**src/rtl/prog_loader_pkg.sv**
```systemverilog
// Shared types and defaults for the byte-stream program loader.
package prog_loader_pkg;

   localparam logic [7:0]   SYNC_BYTE_DEF = 8'hA5;
   localparam int unsigned  MAX_WORDS_DEF = 2048;
   localparam int unsigned  BYTE_W        = 8;
   localparam int unsigned  WORD_W        = 16;

   typedef enum logic [3:0] {
      IDLE,
      LEN_LO,
      LEN_HI,
      DATA_LO,
      DATA_HI,
      WRITE,
      CHECK,
      DONE,
      ERR
   } state_t;

endpackage

```
**src/rtl/prog_loader.sv**
```systemverilog
// Receives a framed byte stream (sync, length, 16-bit words, XOR checksum) and
// writes each word into the core's instruction memory, releasing the core on success.
module prog_loader
   import prog_loader_pkg::*;
#(
   parameter logic [7:0]  SYNC_BYTE = SYNC_BYTE_DEF,
   parameter int unsigned MAX_WORDS = MAX_WORDS_DEF
) (
   input  logic              clk,
   input  logic              rstz,
   input  logic [BYTE_W-1:0] rx_data,
   input  logic              rx_valid,
   output logic              rx_ready,
   output logic [WORD_W-1:0] pg_instr,
   output logic              pg,
   output logic [WORD_W-1:0] pg_addr,
   output logic              core_rstz,
   output logic              busy,
   output logic              err
);

   state_t              state, state_next;
   logic [WORD_W-1:0]   len, len_next;
   logic [WORD_W-1:0]   word_cnt, cnt_next;
   logic [BYTE_W-1:0]   csum, csum_next;
   logic [WORD_W-1:0]   instr_next, addr_next;
   logic [WORD_W-1:0]   len_full;
   logic                accept;

   assign accept   = rx_valid & rx_ready;
   assign len_full = {rx_data, len[BYTE_W-1:0]};

   // State and datapath registers; status outputs are decoded from the next state
   always_ff @(posedge clk or negedge rstz) begin
      if (!rstz) begin
         state     <= IDLE;
         len       <= '0;
         word_cnt  <= '0;
         csum      <= '0;
         pg_instr  <= '0;
         pg_addr   <= '0;
         pg        <= 1'b0;
         rx_ready  <= 1'b1;
         core_rstz <= 1'b0;
         busy      <= 1'b0;
         err       <= 1'b0;
      end else begin
         state     <= state_next;
         len       <= len_next;
         word_cnt  <= cnt_next;
         csum      <= csum_next;
         pg_instr  <= instr_next;
         pg_addr   <= addr_next;
         pg        <= (state_next == WRITE);
         rx_ready  <= (state_next != WRITE);
         core_rstz <= (state_next == DONE);
         busy      <= (state_next inside {LEN_LO, LEN_HI, DATA_LO, DATA_HI, WRITE, CHECK});
         err       <= (state_next == ERR);
      end
   end

   // Next-state and datapath update
   always_comb begin
      state_next = state;
      len_next   = len;
      cnt_next   = word_cnt;
      csum_next  = csum;
      instr_next = pg_instr;
      addr_next  = pg_addr;
      case (state)
         IDLE, DONE, ERR: begin
            if (accept && (rx_data == SYNC_BYTE)) begin
               state_next = LEN_LO;
               len_next   = '0;
               cnt_next   = '0;
               csum_next  = '0;
               addr_next  = '0;
            end
         end
         LEN_LO: begin
            if (accept) begin
               len_next   = {len[WORD_W-1:BYTE_W], rx_data};
               csum_next  = csum ^ rx_data;
               state_next = LEN_HI;
            end
         end
         LEN_HI: begin
            if (accept) begin
               len_next  = len_full;
               csum_next = csum ^ rx_data;
               if (32'(len_full) > MAX_WORDS)  state_next = ERR;
               else if (len_full == '0)        state_next = CHECK;
               else                            state_next = DATA_LO;
            end
         end
         DATA_LO: begin
            if (accept) begin
               instr_next = {pg_instr[WORD_W-1:BYTE_W], rx_data};
               csum_next  = csum ^ rx_data;
               state_next = DATA_HI;
            end
         end
         DATA_HI: begin
            if (accept) begin
               instr_next = {rx_data, pg_instr[BYTE_W-1:0]};
               csum_next  = csum ^ rx_data;
               state_next = WRITE;
            end
         end
         WRITE: begin
            addr_next  = pg_addr + WORD_W'(2);
            cnt_next   = word_cnt + WORD_W'(1);
            state_next = (cnt_next == len) ? CHECK : DATA_LO;
         end
         CHECK: begin
            if (accept) state_next = (rx_data == csum) ? DONE : ERR;
         end
         default: state_next = IDLE;
      endcase
   end

endmodule

```
**config.mk**
```make
export PLATFORM = ihp-sg13g2
export DESIGN_NAME = prog_loader
export DESIGN_NICKNAME = d
export VERILOG_FILES = /design/src/rtl/prog_loader_pkg.sv /design/src/rtl/prog_loader.sv
export SDC_FILE = /design/constraint.sdc
export NUM_CORES = 1
export LEC_CHECK = 0
export BUFFER_PORTS_ARGS = -buffer_cell sg13g2_buf_4
export CAP_MARGIN = 10
export CORE_ASPECT_RATIO = 0.6
export CORE_MARGIN = 24
export CORE_UTILIZATION = 45
export CTS_CLUSTER_SIZE = 6
export DETAILED_ROUTE_END_ITERATION = 16
export GPL_TIMING_DRIVEN = 0
export PLACE_DENSITY = 0.65
export SYNTH_ARGS = -nofsm -noshare
export SYNTH_HDL_FRONTEND = slang
export SYNTH_SLANG_ARGS = --single-unit
```
**constraint.sdc**
```tcl
create_clock -name clk -period 2.2 [get_ports clk]
set_clock_uncertainty 0.2 [all_clocks]
set_input_delay 0.11 -clock clk [delete_from_list [all_inputs] [get_ports clk]]
set_output_delay 0.11 -clock clk [all_outputs]
set_load 0.005 [all_outputs]
```
==> results of run 1 <==
area by class of cell:
type                       instances  area [µm²]
multi-input combinational        383        3920
clock inverter                     1        5.44
fill                             983        7790
sequential                        79        3870
clock buffer                      17         749
tie                                1        7.26
buffer                            45         564
inverter                          12        65.3
timing repair buffer              95        1060
cell usage after synthesis:
master    number  share of area [%]
or4_1          3               0.52
mux2_1        30                6.5
or3_1          4               0.60
inv_1         12               0.78
nor2_1        41                3.5
nand2_2        1               0.13
nand2b_1      22                2.4
buf_2         11                1.2
nand4_1       10                1.3
and3_1         6               0.90
o21ai_1       74                8.0
a21o_1         4               0.60
and2_1        15                1.6
buf_16         2                1.1
nor3_2         2               0.39
buf_1         20                1.7
nor3_1        15                1.6
nand3b_1       3               0.45
a22oi_1        3               0.39
and3_2         2               0.30
xnor2_1       11                1.9
nor4_2         4                1.0
nand3_1       24                2.6
nor4_1         6               0.78
a21oi_2        1               0.17
buf_4          6                1.0
nor2b_1        7               0.75
dfrbpq_1      79                 46
and4_1         4               0.69
or2_2          1               0.13
buf_8          6                1.7
tielo          1              0.086
xor2_1         9                1.6
or2_1          1               0.11
a21oi_1       37                4.0
nand2_1       43                3.7
path summary, 6_finish.rpt:
path	end	startpoint	depth (start not counted)
setup / recovery	busy	rx_data[3]	11
hold / removal	pg_addr[15]	pg_addr[15]	2
setup reg to reg	state[0]	word_cnt[0]	11
hold reg to reg	pg_addr[15]	pg_addr[15]	2
max in group asynchronous	csum[4]	rstz	4
min in group asynchronous	len[9]	rstz	3
per-stage QoR:
stage | instances | cell area (µm²) | util, %
after floorplan | 520 | 8430 | -
after global placement | 559 | 8990 | 49.9
after detailed placement | 601 | 9300 | 51.6
after CTS | 629 | 10200 | 56.6
after global routing | 633 | 10200 | 56.8
final | 633 | 10200 | 56.8
report_power, final:
| group | internal (mW) | switching (mW) |
|---|---|---|
| Sequential | 2.84 | 0.343 |
| Clock | 1.09 | 0.476 |
| Combinational | 1.12 | 0.985 |
| Total | 5.05 | 1.80 |
tightest hold or removal path, cell delays in order (launching register included):
cell	delay, ps
dfrbpq_1	190
o21ai_1	50
o21ai_1	40
cell families after synthesis:
family | Yosys count
simple gates | 214
compound gates | 119
buf+inv | 57
mux | 30
other cells | 1
flops | 79
xor+xnor | 20
per-layer routing:
metal | vias to the layer above | GRT usage, %
Metal1 | 2085 | -
Metal2 | 1895 | 16.6
Metal3 | 78 | 13.0
Metal4 | 2 | 0.0383
Metal5 | - | 0
registers in the layout, summed over array words and instances, names as in the netlist:
signal,flops
pg_addr,15
pg_instr,16
err,1
word_cnt,16
len,16
csum,8
core_rstz,1
rx_ready,1
busy,1
state,3
pg,1
repair_timing:
item / CTS / global route
resized for setup: 0 / 3
endpoints found under the hold margin: 11 / 0
pin swaps: 1 / 5
setup buffers: 1 / 4
hold buffers: 9 / 0
cloned: 0 / 0
setup endpoints to repair: 1 / 11
==> impl_metrics.env, run 1 <==
export IMPL_max_vdd_ir_drop_mv=6.72
export IMPL_clock_sinks=79
export IMPL_crit_chain="dlygate4sd3_1, buf_4, buf_1, buf_1, xor2_1, nor4_1, nand4_1, o21ai_1, or3_1, and3_1, nor2_1"
export IMPL_crit_type="in2reg"
export IMPL_synth_comb_area_leader="simple AND/OR/NAND/NOR gates"
export IMPL_synthCells=520
export IMPL_cp_start_kind="input port"
export IMPL_critPathMaxStageDelay_ps=350
export IMPL_cts_made_buffers=17
export IMPL_die_x_um=225
export IMPL_maxCapViolations=0
export IMPL_drc=0
export IMPL_wl_metal4_um=383
export IMPL_initial_core_util_pct=46.7
export IMPL_arrival_ps=2020
export IMPL_syn_nets=531
export IMPL_antenna_left=0
export IMPL_metal3_length_mm=8.81
export IMPL_finalHoldViolCount=0
export IMPL_hold_ws_ps=105
export IMPL_port_buffers=39
export IMPL_drtIter0Drc=243
export IMPL_wl_per_cell_um=29.1
export IMPL_grt_setup_unrepaired="false"
export IMPL_vias_per_cell=6.41
export IMPL_seq_area_frac_synth_pct=45.9
export IMPL_required_ps=2180
export IMPL_core_um2=18000
export IMPL_layout_drive_gt1_share_pct=15.0
export IMPL_cts_htree_levels=4
export IMPL_slew_viol_final=0
export IMPL_vias=4060
export IMPL_setup_violations=0
export IMPL_clockRootBuffer="buf_8"
export IMPL_nets=645
export IMPL_fin_tns_setup_ps=0
export IMPL_final_min_clock_period_ps=2040
export IMPL_synth_compound_area_share_pct=13.1
export IMPL_ff2ff_setup_slack_ps=180
export IMPL_cts_tree="built"
export IMPL_grt_use_total_pct=7.32
export IMPL_synth_warnings=1
export IMPL_syn_mean_instance_area_um2=16.2
export IMPL_wl_metal2_mm=9.20
export IMPL_wl_mm=18.4
export IMPL_gp_routability_congestion=0.470
export IMPL_max_slew_margin_rel_pct=84.7
export IMPL_num_antenna_cells=0
export IMPL_taps=0
export IMPL_tightest_slew_ps=384
export IMPL_boundaryPins=48
export IMPL_cp_slowest_cell="dlygate4sd3_1"
export IMPL_power_mw=6.86
export IMPL_drt_pass1_iterations=4
export IMPL_antenna_found_initial=0
export IMPL_cp_top_family="simple AND/OR/NAND/NOR gates"
export IMPL_crit_top_cell="buf_1"
export IMPL_grt_pass1_wl_mm=29.1
export IMPL_num_rows=27
export IMPL_netlist_cell_type_count=36
export IMPL_die_area_um2=34600
export IMPL_status="complete, but fails checks"
export IMPL_top_layer_used="Metal5"
export IMPL_clock_latency_ps=300
export IMPL_yosys_area_share_xor_xnor_pct=3.45
export IMPL_violations="max-fanout violations"
export IMPL_end_kind="register"
export IMPL_clk_pin_slew_ps=30
export IMPL_pre_cts_slack_ps=-29.1
export IMPL_ys_seq_elements=79
export IMPL_min_path_type="reg2reg"
export IMPL_setup_ws_ps=161
export IMPL_gr_total_overflow=0
export IMPL_area_growth_pct=21.6
export IMPL_synthSimpleGateAreaFrac_pct=23.5
export IMPL_synth_area_um2=8430
export IMPL_final_cell_mix="dfrbpq_1 (79), o21ai_1 (74), buf_1 (65), buf_4 (45), nand2_1 (42)"
export IMPL_path_buf_inv=4
export IMPL_final_common_cell="dfrbpq_1"
export IMPL_powerDensity_nw_per_um2=669
export IMPL_fmax_mhz=490
export IMPL_die_h_um=154
export IMPL_dpl_hpwl_mm=14.0
export IMPL_grt_max_degree=17
export IMPL_cts_buffer_depth=2
export IMPL_drv_fanout=1
export IMPL_grt_pass1_vias=4306
export IMPL_muxShareOfSynthArea_pct=6.46
export IMPL_cp_max_fo=8
export IMPL_p_leak_nw=557
export IMPL_fin_crit_sh_pct=92.7
Power figures use the tool's default switching activity.
==> run 2: changes to the inputs <==
- CORE_ASPECT_RATIO: 0.6 -> 1.4
- RECOVER_POWER: default -> 50
==> run 2 against run 1 <==
Compared with the run above: the run still ends with max-fanout violations unresolved; register-to-register slack worse by 20 ps; routed wire length decreased by 3.1%; utilization is 0.95 points lower; worst hold slack gained 0.97 ps; combinational power is 4% lower; power fell by 1.9%; count of clock-buffer cells in the layout stayed put; clock power about the same; worst setup slack got worse by 0.84 ps; sequential cell count stayed put; non-clock buffer count down 3; sequential share of layout area is 0.094 points higher; critical endpoint is now state[0].
==> impl_metrics.env, run 2 (synthesized netlist as in run 1, its figures left out) <==
export IMPL_violations="max-fanout violations"
export IMPL_setup_violations=0
export IMPL_cts_buffer_depth=2
export IMPL_rr_endpoint="state[0]"
export IMPL_initial_core_util_pct=46.1
export IMPL_placed_area_um2=9290
export IMPL_taps=0
export IMPL_port_buffers=39
export IMPL_drtIter0Drc=235
export IMPL_boundaryPins=48
export IMPL_nets=642
export IMPL_slew_viol_final=0
export IMPL_finalHoldViolCount=0
export IMPL_grt_pass1_wl_mm=28.0
export IMPL_cts_tree="built"
export IMPL_arrival_ps=2020
export IMPL_maxCapViolations=0
export IMPL_metal3_length_mm=7.10
export IMPL_rr_worst_depth=11
export IMPL_p_leak_nw=572
export IMPL_final_min_clock_period_ps=2040
export IMPL_design_area_um2=10200
export IMPL_final_cell_mix="dfrbpq_1 (79), o21ai_1 (74), buf_1 (63), nand2_1 (43), nor2_1 (41)"
export IMPL_holdPathStages=2
export IMPL_clock_sinks=79
export IMPL_drt_pass1_iterations=7
export IMPL_hp_start="pg_addr[15]"
export IMPL_tightest_slew_ps=364
export IMPL_antenna_left=0
export IMPL_clockRootBuffer="buf_8"
export IMPL_gr_total_overflow=0
export IMPL_antenna_found_initial=0
export IMPL_grt_use_total_pct=7.25
export IMPL_num_rows=42
export IMPL_wl_per_cell_um=28.3
export IMPL_setup_ws_ps=160
export IMPL_utilization_pct=55.9
export IMPL_area_growth_pct=21.3
export IMPL_min_path_type="reg2reg"
export IMPL_grt_setup_unrepaired="false"
export IMPL_vias=4169
export IMPL_fmax_mhz=490
export IMPL_die_h_um=210
export IMPL_drv_fanout=1
export IMPL_pre_cts_slack_ps=-7.04
export IMPL_final_common_cell="dfrbpq_1"
export IMPL_crit_type="reg2reg"
export IMPL_required_ps=2180
export IMPL_max_vdd_ir_drop_mv=9.30
export IMPL_drc=0
export IMPL_cp_start_kind="register"
export IMPL_core_um2=18300
export IMPL_wl_metal2_mm=9.48
export IMPL_status="complete, but fails checks"
export IMPL_dpl_hpwl_mm=13.8
export IMPL_cts_made_buffers=17
export IMPL_gp_routability_congestion=0.512
export IMPL_holdPathEnd="pg_addr[15]"
export IMPL_wl_mm=17.9
export IMPL_clock_latency_ps=300
export IMPL_clk_pin_slew_ps=30
export IMPL_grt_max_degree=17
export IMPL_powerDensity_nw_per_um2=659
export IMPL_top_regs="len: 16 flops, pg_instr: 16 flops, word_cnt: 16 flops"
export IMPL_end_kind="register"
export IMPL_layout_drive_gt1_share_pct=8.89
export IMPL_regToRegStartpoint="word_cnt[0]"
export IMPL_vias_per_cell=6.62
export IMPL_cts_htree_levels=4
export IMPL_die_x_um=164
export IMPL_fin_crit_sh_pct=92.7
export IMPL_grt_pass1_vias=4010
export IMPL_ff2ff_setup_slack_ps=160
export IMPL_num_antenna_cells=0
export IMPL_max_slew_margin_rel_pct=85.5
export IMPL_cp_max_fo=8
export IMPL_die_area_um2=34400
export IMPL_wl_metal4_mm=1.27
-- run 2: changes by cell type in the layout (fill, tap and decap cells not counted) --
cell / change
buf_1: -2
dlygate4sd2_1: +36
buf_4: -37
nand2_1: +1
dlygate4sd3_1: +1
buf_2: -1
nand2_2: -1
-- run 2: cell type report --
| cell class | instances | area (µm²) |
|---|---|---|
| Fill cell | 986 | 8070 |
| Multi-Input combinational cell | 383 | 3920 |
| Sequential cell | 79 | 3870 |
| Timing Repair Buffer | 92 | 1040 |
| Clock buffer | 17 | 749 |
| Buffer | 45 | 564 |
| Inverter | 12 | 65.3 |
| Tie cell | 1 | 7.26 |
| Clock inverter | 1 | 5.44 |
-- run 2: timing repair --
| item | 4_1_cts | 5_1_grt |
|---|---|---|
| setup buffers | 1 | 1 |
| resized for setup | 0 | 1 |
| endpoints found under the hold margin | 15 | 0 |
| setup endpoints to repair | 1 | 2 |
| pin swaps | 1 | 4 |
| hold buffers | 10 | 0 |
-- run 2: worst max-delay path, cell delays in order (launching register included) --
cell and delay (ps):
dfrbpq_1 210, buf_16 90, buf_2 100, nand3_1 100, buf_4 110, buf_1 140
o21ai_1 140, a21oi_1 80, or4_1 210, nor4_2 190, nand4_1 200, a21o_1 160
-- run 2: worst max path at each step --
stage	from	end	slack [ps]	cells after the start
after floorplan	word_cnt[1]	state[0]	540	10
after global placement	word_cnt[1]	state[0]	340	9
after detailed placement	word_cnt[0]	state[0]	-7	11
after CTS	word_cnt[0]	state[0]	80	11
after global routing	rx_data[5]	word_cnt[15]	20	12
final	word_cnt[0]	state[0]	160	11
-- run 2: where the power goes --
part	total, mW	internal [mW]	switching (mW)
clock	1.56	1.09	0.469
combinational	2.01	1.07	0.946
sequential	3.16	2.84	0.312
total	6.73	5.00	1.73
-- run 2: through the flow --
stage          hold WS [ps]  total power [mW]  instances  setup TNS, ps
2_1_floorplan          7.01              4.46        520              0
3_3_place_gp           90.1              5.10        559              0
3_5_place_dp            103              5.24        600          -7.04
4_1_cts                 112              6.83        629              0
5_1_grt                 124              7.07        630              0
6_report                106              6.73        630              0
-- run 2: layer usage --
layer / vias up / global-route usage (%) / share of wire (%)
Metal1: 2074 / - / -
Metal2: 1915 / 19.6 / 53
Metal3: 178 / 9.96 / 40
Metal4: 2 / 0.388 / 7.1
Metal5: - / 0 / 0.039
==> run 3: changes to the inputs <==
- MAX_ROUTING_LAYER: default -> Metal4
==> run 3 against run 2 <==
Compared with the run above: the flow still finishes with violations (max-fanout violations); count of clock-buffer cells in the layout unchanged; combinational power barely moved; die area stayed put; sequential share of layout area did not move; routed wire length is 0.12% higher; utilization unchanged.
==> impl_metrics.env, run 3 (synthesized netlist as in run 1, its figures left out) <==
export IMPL_status="complete, but fails checks"
export IMPL_violations="max-fanout violations"
export IMPL_arrival_ps=2030
export IMPL_cts_made_buffers=17
export IMPL_drc=0
export IMPL_wl_per_cell_um=28.4
export IMPL_clk_pin_slew_ps=30
export IMPL_cts_htree_levels=4
export IMPL_fin_crit_sh_pct=93.5
export IMPL_num_rows=42
export IMPL_powerDensity_nw_per_um2=659
export IMPL_initial_core_util_pct=46.1
export IMPL_min_path_type="reg2reg"
export IMPL_drt_pass1_iterations=4
export IMPL_tightest_slew_ps=373
export IMPL_antenna_left=0
export IMPL_grt_pass1_vias=4044
export IMPL_cp_start_kind="input port"
export IMPL_metal3_length_mm=7.09
export IMPL_clock_latency_ps=300
export IMPL_drv_fanout=1
export IMPL_gr_total_overflow=0
export IMPL_end_kind="register"
export IMPL_final_common_cell="dfrbpq_1"
export IMPL_finalHoldViolCount=0
export IMPL_final_cell_mix="dfrbpq_1 (79), o21ai_1 (74), buf_1 (63), nand2_1 (43), nor2_1 (41)"
export IMPL_core_um2=18300
export IMPL_vias_per_cell=6.62
export IMPL_ff2ff_setup_slack_ps=160
export IMPL_nets=642
export IMPL_wl_metal4_mm=1.20
export IMPL_nFillCells=986
export IMPL_fin_tns_setup_ps=0
export IMPL_drtIter0Drc=233
export IMPL_required_ps=2170
export IMPL_clockRootBuffer="buf_8"
export IMPL_die_area_um2=34400
export IMPL_vias=4168
export IMPL_layout_drive_gt1_share_pct=8.89
export IMPL_top_regs="len: 16 flops, pg_instr: 16 flops, word_cnt: 16 flops"
export IMPL_grt_use_total_pct=10.0
export IMPL_clkPwrFrac_pct=23.1
export IMPL_grt_pass1_wl_mm=28.0
export IMPL_clock_sinks=79
export IMPL_maxCapViolations=0
export IMPL_antenna_found_initial=0
export IMPL_cp_max_fo=8
export IMPL_grt_max_degree=17
export IMPL_wl_mm=17.9
export IMPL_wl_metal2_mm=9.59
export IMPL_port_buffers=39
export IMPL_dpl_hpwl_mm=13.8
export IMPL_crit_type="in2reg"
export IMPL_max_slew_margin_rel_pct=85.1
export IMPL_setup_violations=0
export IMPL_p_sw_mw=1.73
export IMPL_boundaryPins=48
export IMPL_p_leak_nw=572
export IMPL_taps=0
export IMPL_max_vdd_ir_drop_mv=9.30
export IMPL_combPwrFrac_pct=30.0
export IMPL_cts_tree="built"
export IMPL_power_mw=6.73
export IMPL_gp_routability_congestion=0.620
export IMPL_switching_share_pct=25.7
export IMPL_intPower_mw=5.00
export IMPL_die_h_um=210
export IMPL_p_seq_share_pct=46.9
export IMPL_die_x_um=164
export IMPL_cts_buffer_depth=2
export IMPL_slew_viol_final=0
export IMPL_final_min_clock_period_ps=2060
export IMPL_num_antenna_cells=0
export IMPL_fmax_mhz=486
export IMPL_grt_setup_unrepaired="false"
export IMPL_area_growth_pct=21.3
-- run 3: worst max-delay path, cell delays in order --
cell and delay (ps):
dlygate4sd3_1 340, buf_1 120, buf_1 250, and4_1 230
and3_1 140, and2_1 90, buf_1 110, nor2_1 110
buf_2 130, buf_1 190, o21ai_1 140, o21ai_1 70
-- run 3: power by group through the flow --
stage,combinational [mW],clock [mW],sequential (mW)
after global placement,1.93,0,3.17
after global routing,2.22,1.63,3.21
after detailed placement,2.05,0,3.20
after floorplan,1.34,0,3.11
final,2.02,1.56,3.16
after CTS,2.07,1.58,3.18
-- run 3: final cells by class --
class | count | area [µm²] | area share [%]
multi-input combinational | 383 | 3920 | 38.4
sequential | 79 | 3870 | 37.9
timing repair buffer | 92 | 1040 | 10.1
clock buffer | 17 | 749 | 7.33
buffer | 45 | 564 | 5.52
inverter | 12 | 65.3 | 0.639
tie | 1 | 7.26 | 0.0710
clock inverter | 1 | 5.44 | 0.0533
-- run 3: worst paths after layout --
| path | cells past startpoint | from | to |
|---|---|---|---|
| min in group asynchronous | 3 | rstz | len[15] |
| setup reg to reg | 11 | word_cnt[0] | state[0] |
| hold / removal | 2 | pg_addr[15] | pg_addr[15] |
| hold reg to reg | 2 | pg_addr[15] | pg_addr[15] |
| max in group asynchronous | 5 | rstz | state[0] |
| setup / recovery | 12 | rx_data[5] | word_cnt[12] |
-- run 3: per-layer routing --
layer	share of wire, %	track usage [%]	vias up
Metal1	-	-	2082
Metal2	54	19.7	1942
Metal3	40	9.94	144
Metal4	6.7	0.388	0
Metal5	0	-	-
-- run 3: stage by stage --
step	area, µm²	instances	utilization (%)	hold WS, ps	setup slack [ps]
finish	10200	630	55.9	104	144
global route	10200	630	55.9	124	25.0
CTS	10200	629	55.9	112	78.3
detailed placement	9290	600	50.8	103	-7.04
global placement	8990	559	49.2	90.1	336
floorplan	8430	520	-	7.01	543
-- run 3: what timing repair did --
action,4_1_cts,5_1_grt
hold buffers,10,0
pin swaps,1,4
gates resized for setup,0,1
setup buffers,1,1
hold endpoints to repair,15,0
endpoints found under the setup margin,1,2
